### src/rtl/majority_vote_sched_pkg.sv
// Shared constants and vote helpers for the majority-vote scheduler and other vote consumers.
package majority_vote_sched_pkg;

    localparam int unsigned NREQ_DEFAULT = 4;
    localparam int unsigned VOTE_W       = 3;
    localparam int unsigned CNT_W        = 8;
    localparam logic [CNT_W-1:0] CNT_MAX = '1;

    // 2-of-3 majority, same gate structure as the legacy pair/triple detector
    function automatic logic maj3(input logic [VOTE_W-1:0] v);
        return (v[0] & v[1]) | ((v[0] | v[1]) & v[2]);
    endfunction

    function automatic logic unanimous(input logic [VOTE_W-1:0] v);
        return (v == 3'b000) || (v == 3'b111);
    endfunction

endpackage

### src/rtl/majority_vote_sched_if.sv
// Request/response bus between requester channels, the scheduler and the downstream consumer.
interface majority_vote_sched_if
    import majority_vote_sched_pkg::*;
#(
    parameter int unsigned NREQ = NREQ_DEFAULT
);
    localparam int unsigned CW = $clog2(NREQ);

    logic [NREQ-1:0]        req_val;
    logic [VOTE_W*NREQ-1:0] req_bits;
    logic [NREQ-1:0]        req_rdy;
    logic                   resp_val;
    logic                   resp_rdy;
    logic [CW-1:0]          resp_chan;
    logic                   resp_vote;
    logic [CNT_W-1:0]       disagree_cnt;

    modport master (
        output req_val, req_bits, resp_rdy,
        input  req_rdy, resp_val, resp_chan, resp_vote, disagree_cnt
    );

    modport slave (
        input  req_val, req_bits, resp_rdy,
        output req_rdy, resp_val, resp_chan, resp_vote, disagree_cnt
    );
endinterface

### src/rtl/majority_vote_sched_rr_arbiter.sv
// Round-robin arbiter: first asserted request at or after i_ptr, wrapping modulo NREQ.
module rr_arbiter #(
    parameter int unsigned NREQ = 4
) (
    input  logic [NREQ-1:0]          i_req,
    input  logic [$clog2(NREQ)-1:0]  i_ptr,
    output logic [NREQ-1:0]          o_grant,
    output logic [$clog2(NREQ)-1:0]  o_idx,
    output logic                     o_any
);
    localparam int unsigned CW = $clog2(NREQ);

    logic [CW:0] w_pos;

    always_comb begin
        o_grant = '0;
        o_idx   = '0;
        o_any   = 1'b0;
        w_pos   = '0;
        for (int k = 0; k < NREQ; k++) begin
            w_pos = {1'b0, i_ptr} + (CW+1)'(k);
            if (w_pos >= (CW+1)'(NREQ)) begin
                w_pos = w_pos - (CW+1)'(NREQ);
            end
            if (!o_any && i_req[w_pos[CW-1:0]]) begin
                o_grant[w_pos[CW-1:0]] = 1'b1;
                o_idx                  = w_pos[CW-1:0];
                o_any                  = 1'b1;
            end
        end
    end

endmodule

### src/rtl/majority_vote_sched.sv
// Shares one 2-of-3 majority detector among NREQ channels; registered single-entry response
// plus a saturating count of non-unanimous votes.
module majority_vote_sched
    import majority_vote_sched_pkg::*;
#(
    parameter int unsigned NREQ = NREQ_DEFAULT
) (
    input  logic                  clk,
    input  logic                  reset,
    majority_vote_sched_if.slave  bus
);
    localparam int unsigned CW = $clog2(NREQ);

    logic [CW-1:0]     r_ptr;
    logic              r_resp_val;
    logic [CW-1:0]     r_resp_chan;
    logic              r_resp_vote;
    logic [CNT_W-1:0]  r_cnt;

    logic [NREQ-1:0]   w_grant;
    logic [CW-1:0]     w_idx;
    logic              w_any;
    logic              w_out_free;
    logic              w_accept;
    logic [VOTE_W-1:0] w_sel_bits;

    rr_arbiter #(.NREQ(NREQ)) u_arb (
        .i_req   (bus.req_val),
        .i_ptr   (r_ptr),
        .o_grant (w_grant),
        .o_idx   (w_idx),
        .o_any   (w_any)
    );

    // Output slot can take a new response if empty or draining this edge
    assign w_out_free  = ~r_resp_val | bus.resp_rdy;
    assign w_accept    = w_any & w_out_free & ~reset;
    assign bus.req_rdy = reset ? '0 : (w_grant & {NREQ{w_out_free}});

    always_comb begin
        w_sel_bits = '0;
        for (int i = 0; i < NREQ; i++) begin
            if (w_idx == CW'(i)) begin
                w_sel_bits = bus.req_bits[VOTE_W*i +: VOTE_W];
            end
        end
    end

    always_ff @(posedge clk) begin
        if (reset) begin
            r_ptr       <= '0;
            r_resp_val  <= 1'b0;
            r_resp_chan <= '0;
            r_resp_vote <= 1'b0;
            r_cnt       <= '0;
        end else if (w_accept) begin
            r_resp_val  <= 1'b1;
            r_resp_chan <= w_idx;
            r_resp_vote <= maj3(w_sel_bits);
            r_ptr       <= (w_idx == CW'(NREQ-1)) ? '0 : w_idx + CW'(1);
            if (!unanimous(w_sel_bits) && (r_cnt != CNT_MAX)) begin
                r_cnt <= r_cnt + CNT_W'(1);
            end
        end else if (r_resp_val && bus.resp_rdy) begin
            r_resp_val <= 1'b0;
        end
    end

    assign bus.resp_val     = r_resp_val;
    assign bus.resp_chan    = r_resp_chan;
    assign bus.resp_vote    = r_resp_vote;
    assign bus.disagree_cnt = r_cnt;

endmodule

### src/flat_wrapper.sv
// flat-port wrapper written by rule: the top's interface ports become plain ports
module majority_vote_sched_flat import majority_vote_sched_pkg::*;
#(
    parameter int unsigned NREQ = NREQ_DEFAULT
)
  (clk, reset, bus_req_val, bus_req_bits, bus_resp_rdy, bus_req_rdy, bus_resp_val, bus_resp_chan, bus_resp_vote, bus_disagree_cnt);
  majority_vote_sched_if #(.NREQ(NREQ)) bus_i ();
  input  logic clk;
  input  logic reset;
  input wire logic [$bits(bus_i.req_val)-1:0] bus_req_val;
  input wire logic [$bits(bus_i.req_bits)-1:0] bus_req_bits;
  input wire logic [$bits(bus_i.resp_rdy)-1:0] bus_resp_rdy;
  output wire logic [$bits(bus_i.req_rdy)-1:0] bus_req_rdy;
  output wire logic [$bits(bus_i.resp_val)-1:0] bus_resp_val;
  output wire logic [$bits(bus_i.resp_chan)-1:0] bus_resp_chan;
  output wire logic [$bits(bus_i.resp_vote)-1:0] bus_resp_vote;
  output wire logic [$bits(bus_i.disagree_cnt)-1:0] bus_disagree_cnt;
  assign bus_i.req_val = bus_req_val;
  assign bus_i.req_bits = bus_req_bits;
  assign bus_i.resp_rdy = bus_resp_rdy;
  assign bus_req_rdy = bus_i.req_rdy;
  assign bus_resp_val = bus_i.resp_val;
  assign bus_resp_chan = bus_i.resp_chan;
  assign bus_resp_vote = bus_i.resp_vote;
  assign bus_disagree_cnt = bus_i.disagree_cnt;
  majority_vote_sched #(.NREQ(NREQ)) u_core (.clk(clk), .reset(reset), .bus(bus_i));
endmodule
### config.mk
export PLATFORM = ihp-sg13g2
export DESIGN_NAME = majority_vote_sched_flat
export DESIGN_NICKNAME = d
export VERILOG_FILES = /design/src/rtl/majority_vote_sched_pkg.sv /design/src/rtl/majority_vote_sched_if.sv /design/src/rtl/majority_vote_sched_rr_arbiter.sv /design/src/rtl/majority_vote_sched.sv /design/src/flat_wrapper.sv
export SDC_FILE = /design/constraint.sdc
export NUM_CORES = 1
export LEC_CHECK = 0
export BUFFER_PORTS_ARGS = -buffer_cell sg13g2_buf_4
export CORE_AREA = 35 35 98 101
export CTS_CLUSTER_DIAMETER = 100
export DETAILED_ROUTE_END_ITERATION = 10
export DIE_AREA = 0 0 133 136
export PLACE_DENSITY_LB_ADDON = 0.05
export SLEW_MARGIN = 20
export SYNTH_ARGS = -nofsm -noshare
export SYNTH_HDL_FRONTEND = slang
export SYNTH_HIERARCHICAL = 1
export SYNTH_SLANG_ARGS = --single-unit
### constraint.sdc
create_clock -name clk -period 3.5 [get_ports clk]
set_clock_uncertainty 0.05 [all_clocks]
set_input_delay 0.175 -clock clk [delete_from_list [all_inputs] [get_ports clk]]
set_output_delay 0.175 -clock clk [all_outputs]
set_load 0.005 [all_outputs]
; Yosys cells after proc, flatten, opt, wreduce, memory -nomap -nowiden
; Index checks and enable logic that the tools add are counted.
[word_totals]
regBits = 14
in_bits = 19
out_inout_bits = 16
wordCells = 102
[op_classes]
add_sub_neg = 9
order_cmp = 12
eq_ne = 5
muxes = 40
n_bitwise = 13
n_reduce_logical = 18
[ops]
columns = op, n
row1 = $mux 4, 5
row2 = $mux 2, 9
row3 = $mux 1, 14
row4 = $lt 2x3->1 const B, 4
row5 = $mux 3, 4
row6 = $or 4x4->4, 3
row7 = $ge 3x3->1 const B, 3
row8 = $logic_and 1x1->1, 9
row9 = $add 8x1->8 const B, 1
row10 = $bmux 1 s2, 4
row11 = $demux 1 s2, 4
row12 = $ge 2x1->1 const B, 4
row13 = $ne 8x8->1 const B, 1
row14 = $sub 2x1->2 const B, 4
row15 = $add 2x2->3 const B, 2
row16 = $and 1x1->1, 4
row17 = $and 4x4->4, 1
row18 = $eq 2x2->1 const B, 2
row19 = $logic_not 1->1, 4
row20 = $add 2x1->3 const B, 1
row21 = $eq 3x3->1 const B, 1
row22 = $ge 2x3->1 const B, 1
row23 = $logic_not 3->1, 1
row24 = $or 1x1->1, 3
row25 = 7 further kinds, 8

; Longest topological paths before layout
; Gate-level depths: netlist (run 1).
[logic_depth]
depth_word = 24
depth_mapped = 9
mapped_depth_nobuf = 7

; Modules after synthesis
; The synthesis (run 1) kept the hierarchy.
[modules_own_cells]
columns = module, instances, cells_each, area_each_um2, seq_area_each_um2
row1 = majority_vote_sched, 1, 102, 1685.6, 685.8
row2 = rr_arbiter, 1, 32, 312.1, 0.0

; Least setup slack after synthesis (run 1)
; No wires, ideal clock.
[synth_timing]
kind = register to register
startpoint = reg u_core.r_ptr[0]
endpoint = reg u_core.r_cnt[1] (netlist: u_core/bus.disagree_cnt[1])
setup_ns = 0.122
t_arrival_ns = 1.355
required_time_ns = 3.328
setup_slack_ns = 1.973
stages_incl_launch_ff = 10
n_path_buf = 2
period_less_slack_ns = 1.527
path_cell_list = dfrbpq_1 > nand2b_1 > o21ai_1 > a221oi_1 > buf_8 > mux4_1 > or3_2 > buf_8 > nand4_1 > mux2_1
[synth_via]
elab_chain_len = 24
elab_cells_between_ends = 53
classes_between = 7 x add/sub / 4 x order compare / 4 x eq/ne / 24 x mux / 2 x bitwise / 12 x reduce/logical
[synth_lines]
columns = item, line_no
row1 = start: declaration, majority_vote_sched.sv:14  ; logic [CW-1:0] r_ptr;
row2 = start signal: assignment, majority_vote_sched.sv:60  ; r_ptr <= (w_idx == CW'(NREQ-1)) ? '0 : w_idx + CW'(1);
row3 = branches (longest 13 deep; another with $add 2x1->3), -
row4 = $mux 2 *, majority_vote_sched_rr_arbiter.sv:25  ; if (!o_any && i_req[w_pos[CW-1:0]]) begin
row5 = named net u_core.w_idx[0], majority_vote_sched.sv:21  ; logic [CW-1:0] w_idx;
row6 = $logic_not 2->1, majority_vote_sched.sv:43  ; if (w_idx == CW'(i)) begin
row7 = $mux 3 (3 in series), majority_vote_sched.sv:43
row8 = $mux 3 *, majority_vote_sched.sv:43
row9 = $eq 3x3->1 or $logic_not 3->1 (tied branches), majority_vote_sched_pkg.sv:15  ; return (v == 3'b000) || (v == 3'b111);
row10 = $logic_or 1x1->1 *, majority_vote_sched_pkg.sv:15
row11 = $logic_not 1->1 *, majority_vote_sched.sv:61  ; if (!unanimous(w_sel_bits) && (r_cnt != CNT_MAX)) begin
row12 = $logic_and 1x1->1 *, majority_vote_sched.sv:61
row13 = $reduce_and 2->1 (no line) *, -
row14 = end signal: assignment, majority_vote_sched.sv:62  ; r_cnt <= r_cnt + CNT_W'(1);
row15 = end: declaration, majority_vote_sched.sv:18  ; logic [CNT_W-1:0] r_cnt;
; Mark *: on every way through the listed nets, which the timed path passes. The select of a mux whose other input is x is not followed.
; A chain may end at the register's enable or synchronous reset.

; Worst setup path after layout (run 1)
; Ends and elaborated chain as after synthesis.

==> flow_summary.json, run 1 <==
{
  "die_x_um": 133,
  "placed_area_sq_mm": 0.00250,
  "fin_util_pct": 66.4,
  "cp-start-kind": "flip-flop",
  "finalHoldViolCount": 0,
  "drv_fanout": 0,
  "netlist.area_leader.share_pct": 34.3,
  "setup_viol": 0,
  "synthToLayoutAreaGrowth_pct": 26.3,
  "grt_max_degree": 9,
  "synthTopCellsByCount": "nor2_1, dfrbpq_1, a21oi_1",
  "critPathKind": "reg2reg",
  "crit_path_end_kind": "flip-flop",
  "insertion_delay_ns": 0.17,
  "cts.htree.levels": 1,
  "critical_path_required_ns": 3.52,
  "status": "complete, no violations",
  "grt_pass1_vias": 1073,
  "wl_um": 4500,
  "ir_worst_vdd_mv": 1.12,
  "dp_slack_ns": 1.54,
  "reg2reg_from": "u_core/r_ptr[0]",
  "tightest_slew_ns": 0.531,
  "rrSetupSlack_ns": 1.52,
  "min_period_over_period_pct": 56.7,
  "rsz0062_at_grt": "no",
  "cts_tree": "built",
  "yosysMostFrequentCell": "nor2_1",
  "ys_warn_count": 5,
  "layout-drive-gt1-share_pct": 20.8,
  "clock-root-buffer": "buf_2",
  "grt_pass1_wl_um": 6900,
  "drv_cap": 0,
  "ys_ff_latch": 14,
  "rr_worst_depth": 8,
  "die_area_sq_mm": 0.0181,
  "io_pins": 35,
  "viasPerCell": 5.86,
  "min-delay-path-class": "in2reg",
  "yosys_most_used_dff": "dfrbpq_1",
  "cp_max_fo": 8,
  "initial_core_util_pct": 52.5,
  "die_h_um": 136,
  "syn-cell-area_sq_mm": 0.00200,
  "postCtsSetupBuffers": 0,
  "ant_nets": 0,
  "ys_seq_area_share_pct": 34.3,
  "p_per_area_mw_per_mm2": 159,
  "taps": 0,
  "gp_congestion": 0.551,
  "antenna_found_initial": 0,
  "synth_area_leaders": "dfrbpq_1, buf_8, mux4_1",
  "drc": 0,
  "post_cts_resized": 0,
  "hpwl_um": 3830,
  "n_antenna_cell": 0,
  "synth_top_cell_by_area": "dfrbpq_1",
  "crit_path_end": "u_core/bus.disagree_cnt[1]",
  "setup_slack_ns": 1.52,
  "slew_headroom_pct": 78.8,
  "fmaxAchievable_mhz": 504,
  "wl_per_cell_um": 24.6,
  "layout.cells.non_filler": 183,
  "drtPass1Iterations": 4,
  "core_area_sq_mm": 0.00380,
  "stdcell_area_sq_mm": 0.00252,
  "drt_iter0_markers": 93,
  "synth_cell_type_count": 24,
  "finalMaxSlewViolations": 0,
  "nNetsFinal": 204,
  "clock_sinks": 14,
  "setup.worst_path.start": "u_core/r_ptr[0]",
  "setup_tns_ns": 0,
  "p_leak_uw": 0.0949,
  "clockBufferDepth": 2,
  "grt_usage_pct": 3.41,
  "cp.arrival_ns": 2.00,
  "vias": 1073,
  "period_needed_ns": 1.98,
  "cts_made_buffers": 3,
  "clk_pin_slew_ns": 0.08,
  "avgSynthCellArea_sq_um": 14.9,
  "ctsHoldBuffers": 0,
  "r2r_end": "u_core/bus.disagree_cnt[1]",
  "io_buffers": 34,
  "rows": 16,
  "gr-total-overflow": 0,
  "synthCells": 134,
  "dpl.cell_count": 180
}
state kept, by name, summed over array words and instances (netlist names):
name / flops
u_core/bus.resp_val: 1
u_core/bus.resp_chan: 2
u_core/r_ptr: 2
u_core/bus.disagree_cnt: 8
u_core/bus.resp_vote: 1
how the worst min path moves through the flow:
stage,from,to,depth (start not counted)
final,reset,u_core/bus.resp_vote,2
after global routing,reset,u_core/bus.resp_vote,2
after CTS,reset,u_core/bus.resp_vote,2
after global placement,u_core/bus.resp_chan[0],u_core/bus.resp_chan[0],2
after floorplan,u_core/bus.resp_chan[0],u_core/bus.resp_chan[0],2
after detailed placement,u_core/bus.resp_vote,u_core/bus.resp_vote,2
placed cells by master (no fill, tap or decap):
cell type  instances
inv_1              9
and2_1             5
nand2b_1           7
buf_1              6
nand4_1            9
buf_4             34
buf_2              3
or3_2              1
nor4_1             1
o21ai_1            8
mux4_1             3
a221oi_1           6
nand3_1            3
nor3_1             4
tiehi             14
nand2_1            8
xor2_1             1
mux2_1             4
and4_1             6
a21o_1             2
nor2_1            15
dfrbpq_1          14
nor2b_1            9
a21oi_1           10
or4_1              1
kinds of logic after synthesis:
family,Yosys count,synth area share [%]
mux,7,9.36
simple gates,69,32.3
buf+inv,16,9.08
flops,14,34.3
xor+xnor,1,0.727
other cells,1,0.363
compound gates,26,13.8
report_power, final:
| group | internal [uW] | switching [uW] | total, uW |
|---|---|---|---|
| combinational | 61.7 | 48.7 | 110 |
| clock | 17.3 | 31.2 | 48.6 |
| sequential | 232 | 10.2 | 242 |
| total | 311 | 90.2 | 401 |
stage by stage:
step	hold slack, ns	total power (uW)
final	0.106	401
after global placement	0.247	356
after detailed placement	0.252	359
after CTS	0.0973	406
after global routing	0.0936	421
after floorplan	0.235	332
critical path: stages, from the launching register on:
cell and delay (ns):
dfrbpq_1 0.24, nand2b_1 0.10, o21ai_1 0.05, a221oi_1 0.44
mux4_1 0.39, or3_2 0.22, buf_1 0.15, nand4_1 0.08
mux2_1 0.16
layout make-up:
type                            instances  area [sq um]
Timing Repair Buffer                   40           537
Tie cell                               14           102
Clock buffer                            3          27.2
Multi-Input combinational cell        103          1120
Inverter                                9          49.0
Sequential cell                        14           686
Fill cell                             204          1280
layer usage:
metal | wire length [um] | up-vias | share of wire, % | global-route usage (%)
Metal5 | 0 | - | 0 | 0
Metal4 | 32 | 0 | 0.71 | 0
Metal3 | 2330 | 12 | 52 | 6.39
Metal2 | 2130 | 478 | 47 | 7.35
Metal1 | - | 583 | - | -
Note: power is estimated with default switching activity, not from simulation.
==> run 2: changes to the inputs <==
==> constraint.sdc (replaced) <==
create_clock -name clk -period 1.9 [get_ports clk]
set_clock_uncertainty 0.05 [all_clocks]
set_input_delay 0.095 -clock clk [delete_from_list [all_inputs] [get_ports clk]]
set_output_delay 0.095 -clock clk [all_outputs]
set_load 0.005 [all_outputs]
==> run 2 against run 1 <==
Wire length is 6.6% higher. Power is 88% higher. Non-clock buffer count is 8 higher. Largest cell class unchanged.
==> flow_summary.json, run 2 (synthesis results as in run 1) <==
{
  "p_int_uw": 581,
  "min_from": "bus_resp_rdy",
  "setup_slack_ns": 0.115,
  "drv_fanout": 0,
  "io_buffers": 34,
  "critPathKind": "reg2reg",
  "nNetsFinal": 212,
  "grt_max_degree": 9,
  "vias": 1128,
  "core_area_sq_mm": 0.00380,
  "setup.worst_path.start": "u_core/r_ptr[0]",
  "nFillCells": 199,
  "slowest_delay_ns": 0.23,
  "die_h_um": 136,
  "slew_headroom_pct": 89.1,
  "grt_pass1_vias": 1090,
  "tightest_slew_ns": 0.272,
  "grt_pass1_wl_um": 7110,
  "n_antenna_cell": 0,
  "finalHoldViolCount": 0,
  "die_area_sq_mm": 0.0181,
  "grt_usage_pct": 3.53,
  "cp.arrival_ns": 1.79,
  "cts_tree": "built",
  "setup_tns_ns": 0,
  "power_uw": 755,
  "clock-root-buffer": "buf_2",
  "initial_core_util_pct": 52.5,
  "period_needed_ns": 1.79,
  "ant_nets": 0,
  "fmaxAchievable_mhz": 560,
  "finalMaxSlewViolations": 0,
  "io_pins": 35,
  "clock_sinks": 14,
  "gr-total-overflow": 0,
  "drtPass1Iterations": 4,
  "cp_max_fo": 8,
  "drc": 0,
  "largest_reg_flops": 8,
  "most-common-layout-cells": "buf_4, nor2_1, dfrbpq_1, tiehi, buf_1",
  "die_x_um": 133,
  "status": "complete, no violations",
  "wl_um": 4800,
  "rows": 16,
  "drv_cap": 0,
  "drt-metal2-wl_um": 2220,
  "layout-drive-gt1-share_pct": 20.9,
  "cts_made_buffers": 3,
  "critical_path_required_ns": 1.91,
  "rsz0062_at_grt": "no",
  "p_leak_uw": 0.0895,
  "final_common_cell": "buf_4",
  "wl_per_cell_um": 25.1,
  "ir_worst_vdd_mv": 3.53,
  "clk_pin_slew_ns": 0.08,
  "wl_metal3_um": 2440,
  "metal4WireLength_um": 129,
  "cp_common_cell": "buf_1",
  "top_layer_used": "Metal4",
  "combPwrFrac_pct": 29.0,
  "gp_congestion": 0.545,
  "crit_slowest_cell": "dfrbpq_1",
  "synthToLayoutAreaGrowth_pct": 30.1,
  "seqPwrFrac_pct": 59.3,
  "crit_chain": "nand2b_1, a21oi_1, a221oi_1, buf_2, buf_1, mux4_1, or3_2, buf_1, nand4_1, mux2_1",
  "power_switching_uw": 173,
  "antenna_found_initial": 0,
  "dpl.cell_count": 182,
  "cts.htree.levels": 1,
  "p_per_area_mw_per_mm2": 290,
  "cp-start-kind": "flip-flop",
  "reg2reg_from": "u_core/r_ptr[0]",
  "insertion_delay_ns": 0.17,
  "min_period_over_period_pct": 94.0,
  "crit_path_end_kind": "flip-flop",
  "layout.cells.non_filler": 191,
  "viasPerCell": 5.91,
  "clockBufferDepth": 2,
  "taps": 0,
  "pwr-share-clk_pct": 11.7,
  "hpwl_um": 4070,
  "hold-worst-slack_ns": 0.114,
  "setup_viol": 0,
  "min-delay-path-class": "in2reg",
  "dp_slack_ns": 0.122,
  "drt_iter0_markers": 124,
  "p_sw_share_pct": 23.0
}
[run 2: changes by cell type in the layout (fill, tap and decap cells not counted), sizes merged]
cell,change
dlygate4sd3,+1
buf,+7
[run 2: cell type report]
| type | count | area [sq um] | area share, % |
|---|---|---|---|
| flip-flops and latches | 14 | 686 | 26.4 |
| clock buffers | 3 | 27.2 | 1.05 |
| inverters | 9 | 49.0 | 1.89 |
| repair buffers | 48 | 606 | 23.3 |
| tie cells | 14 | 102 | 3.91 |
| multi-input cells | 103 | 1130 | 43.4 |
[run 2: critical path: cells and delay by family, from the launching register on]
kind,cells,cell delay [ns]
buf+inv,3,0.41
mux,2,0.38
simple gates,3,0.41
flops,1,0.23
compound gates,2,0.19
[run 2: metal layers]
metal,track usage (%),vias up
Metal3,6.37,37
Metal1,-,599
Metal2,7.91,492
Metal5,0,-
Metal4,0,0
[run 2: through the flow]
stage | area [sq um] | utilization (%)
2_1_floorplan | 2090 | -
3_3_place_gp | 2510 | 66.0
3_5_place_dp | 2510 | 66.0
4_1_cts | 2550 | 67.2
5_1_grt | 2600 | 68.3
6_report | 2600 | 68.3
[run 2: worst paths after layout]
check                               end  slack, ns  depth (start not counted)
max          u_core/bus.disagree_cnt[1]       0.11                         10
min reg2reg     u_core/bus.resp_chan[0]       0.26                          2
max reg2reg  u_core/bus.disagree_cnt[1]       0.11                         10
min                 u_core/bus.resp_val       0.11                          3
[run 2: timing repair]
| item | CTS | global route |
|---|---|---|
| hold endpoints to repair | 1 | 0 |
| hold buffers | 1 | 0 |
| setup buffers | 0 | 5 |
| endpoints found under the setup margin | 0 | 6 |
| resized for setup | 0 | 1 |
[run 2: power groups by stage]
stage / Clock (uW) / Combinational (uW) / Sequential, uW
floorplan: 0 / 161 / 451
global placement: 0 / 202 / 455
detailed placement: 0 / 208 / 457
CTS: 95.7 / 211 / 447
global route: 104 / 240 / 449
finish: 88.0 / 219 / 448
==> run 3: changes to the inputs <==
--- a/config.mk
+++ b/config.mk
@@ -6,10 +6,10 @@
 export NUM_CORES = 1
 export LEC_CHECK = 0
 export BUFFER_PORTS_ARGS = -buffer_cell sg13g2_buf_4
-export CORE_AREA = 35 35 98 101
+export CORE_AREA = 20 20 83 86
 export CTS_CLUSTER_DIAMETER = 100
 export DETAILED_ROUTE_END_ITERATION = 10
-export DIE_AREA = 0 0 133 136
+export DIE_AREA = 0 0 103 106
 export PLACE_DENSITY_LB_ADDON = 0.05
 export SLEW_MARGIN = 20
 export SYNTH_ARGS = -nofsm -noshare
==> run 3 against run 2 <==
Largest cell class unchanged. Register-to-register slack about the same. Non-clock buffer count is 5 lower. Count of clock-buffer cells in the layout stayed put. Sequential power is essentially flat. Via count shrank 2.9%. Sequential share of layout area rose by 0.53 points. Largest power group unchanged. First-iteration DRC count shrank 63%. Wire length down 12%.
==> flow_summary.json, run 3 (synthesis results as in run 1) <==
{
  "status": "complete, no violations",
  "min-delay-path-class": "in2reg",
  "slew_headroom_pct": 88.9,
  "die_x_um": 103,
  "gr-total-overflow": 0,
  "rsz0062_at_grt": "no",
  "finalMaxSlewViolations": 0,
  "critPathKind": "reg2reg",
  "gp_congestion": 0.574,
  "drv_cap": 0,
  "drc": 0,
  "tightest_slew_ns": 0.280,
  "wl_um": 4220,
  "grt_pass1_vias": 1070,
  "wl_per_cell_um": 22.7,
  "die_h_um": 106,
  "drtPass1Iterations": 4,
  "cp.arrival_ns": 1.81,
  "p_leak_uw": 0.0914,
  "antenna_found_initial": 0,
  "clock_sinks": 14,
  "ir_worst_vdd_mv": 2.07,
  "cts.htree.levels": 1,
  "drt_iter0_markers": 46,
  "setup_tns_ns": 0,
  "p_sw_share_pct": 23.0,
  "cts_tree": "built",
  "p_per_area_mw_per_mm2": 294,
  "initial_core_util_pct": 52.9,
  "ant_nets": 0,
  "vias": 1095,
  "power_switching_uw": 172,
  "critical_path_required_ns": 1.91,
  "clockBufferDepth": 2,
  "grt_usage_pct": 5.68,
  "p_int_uw": 576,
  "combPwrFrac_pct": 27.9,
  "layout-drive-gt1-share_pct": 21.0,
  "nNetsFinal": 207,
  "n_antenna_cell": 0,
  "min_period_over_period_pct": 94.3,
  "crit_path_end_kind": "flip-flop",
  "fin_util_pct": 67.5,
  "insertion_delay_ns": 0.18,
  "die_area_sq_mm": 0.0109,
  "grt_max_degree": 9,
  "pwr-share-clk_pct": 12.2,
  "rows": 16,
  "drv_fanout": 0,
  "synthToLayoutAreaGrowth_pct": 27.5,
  "fmaxAchievable_mhz": 558,
  "rr_worst_depth": 9,
  "cp-start-kind": "flip-flop",
  "io_pins": 35,
  "finalHoldViolCount": 0,
  "cp_max_fo": 8,
  "taps": 0,
  "final_common_cell": "buf_4",
  "io_buffers": 34,
  "post_cts_resized": 0,
  "seqPwrFrac_pct": 59.8,
  "clock-root-buffer": "buf_2",
  "viasPerCell": 5.89,
  "most-common-layout-cells": "buf_4, nor2_1, dfrbpq_1, tiehi, a21oi_1",
  "grt_pass1_wl_um": 6860,
  "rrSetupSlack_ns": 0.11,
  "period_needed_ns": 1.79,
  "core_area_sq_mm": 0.00377,
  "setup_viol": 0,
  "clk_pin_slew_ns": 0.09,
  "cts_made_buffers": 3,
  "largest_reg_flops": 8,
  "min_path_cells": 3,
  "hpwl_um": 3440
}
## run 3: final timing paths
check	end	from
worst max register to register	u_core/bus.disagree_cnt[1]	u_core/r_ptr[0]
worst max-delay path	u_core/bus.disagree_cnt[1]	u_core/r_ptr[0]
worst min register to register	u_core/bus.resp_chan[0]	u_core/bus.resp_chan[0]
worst min-delay path	u_core/bus.resp_val	bus_resp_rdy
## run 3: timing repair
| action | 4_1_cts | 5_1_grt |
|---|---|---|
| hold buffers | 0 | 0 |
| setup buffers | 0 | 1 |
| setup endpoints to repair | 0 | 6 |
## run 3: layout make-up
type                            instances  area, sq um
Inverter                                9         49.0
Sequential cell                        14          686
Tie cell                               14          102
Clock buffer                            3         27.2
Multi-Input combinational cell        103         1120
Fill cell                             201         1230
Timing Repair Buffer                   43          561
## run 3: power groups by stage
stage	Clock, uW	Combinational, uW	Sequential (uW)
after floorplan	0	161	451
after global placement	0	201	455
after detailed placement	0	206	457
after CTS	97.2	207	447
after global routing	109	230	449
final	91.5	209	447
## run 3: worst max-delay path, stage by stage (launching register included)
cell      delay, ns
dfrbpq_1       0.24
nand2b_1       0.11
a21oi_1        0.08
a21oi_1        0.23
buf_1          0.17
mux4_1         0.19
or3_2          0.21
buf_1          0.14
nand4_1        0.09
mux2_1         0.16
## run 3: metrics by stage
step                      hold slack, ns  total power [uW]  cells  worst slack (ns)  instance area (sq um)
after global routing               0.115               788    186            0.0226                   2550
after floorplan                    0.203               611    147             0.373                   2090
after detailed placement           0.253               663    182             0.122                   2510
after CTS                          0.107               751    185            0.0906                   2540
final                              0.113               748    186             0.108                   2550
after global placement             0.246               656    182             0.207                   2510
## run 3: layer usage
layer | share of wire [%] | global-route usage (%) | wire, um | vias up
Metal5 | 0 | 0 | 0 | -
Metal4 | 2.0 | 0 | 85 | 0
Metal3 | 50 | 9.41 | 2110 | 21
Metal2 | 48 | 14.0 | 2020 | 484
Metal1 | - | - | - | 590
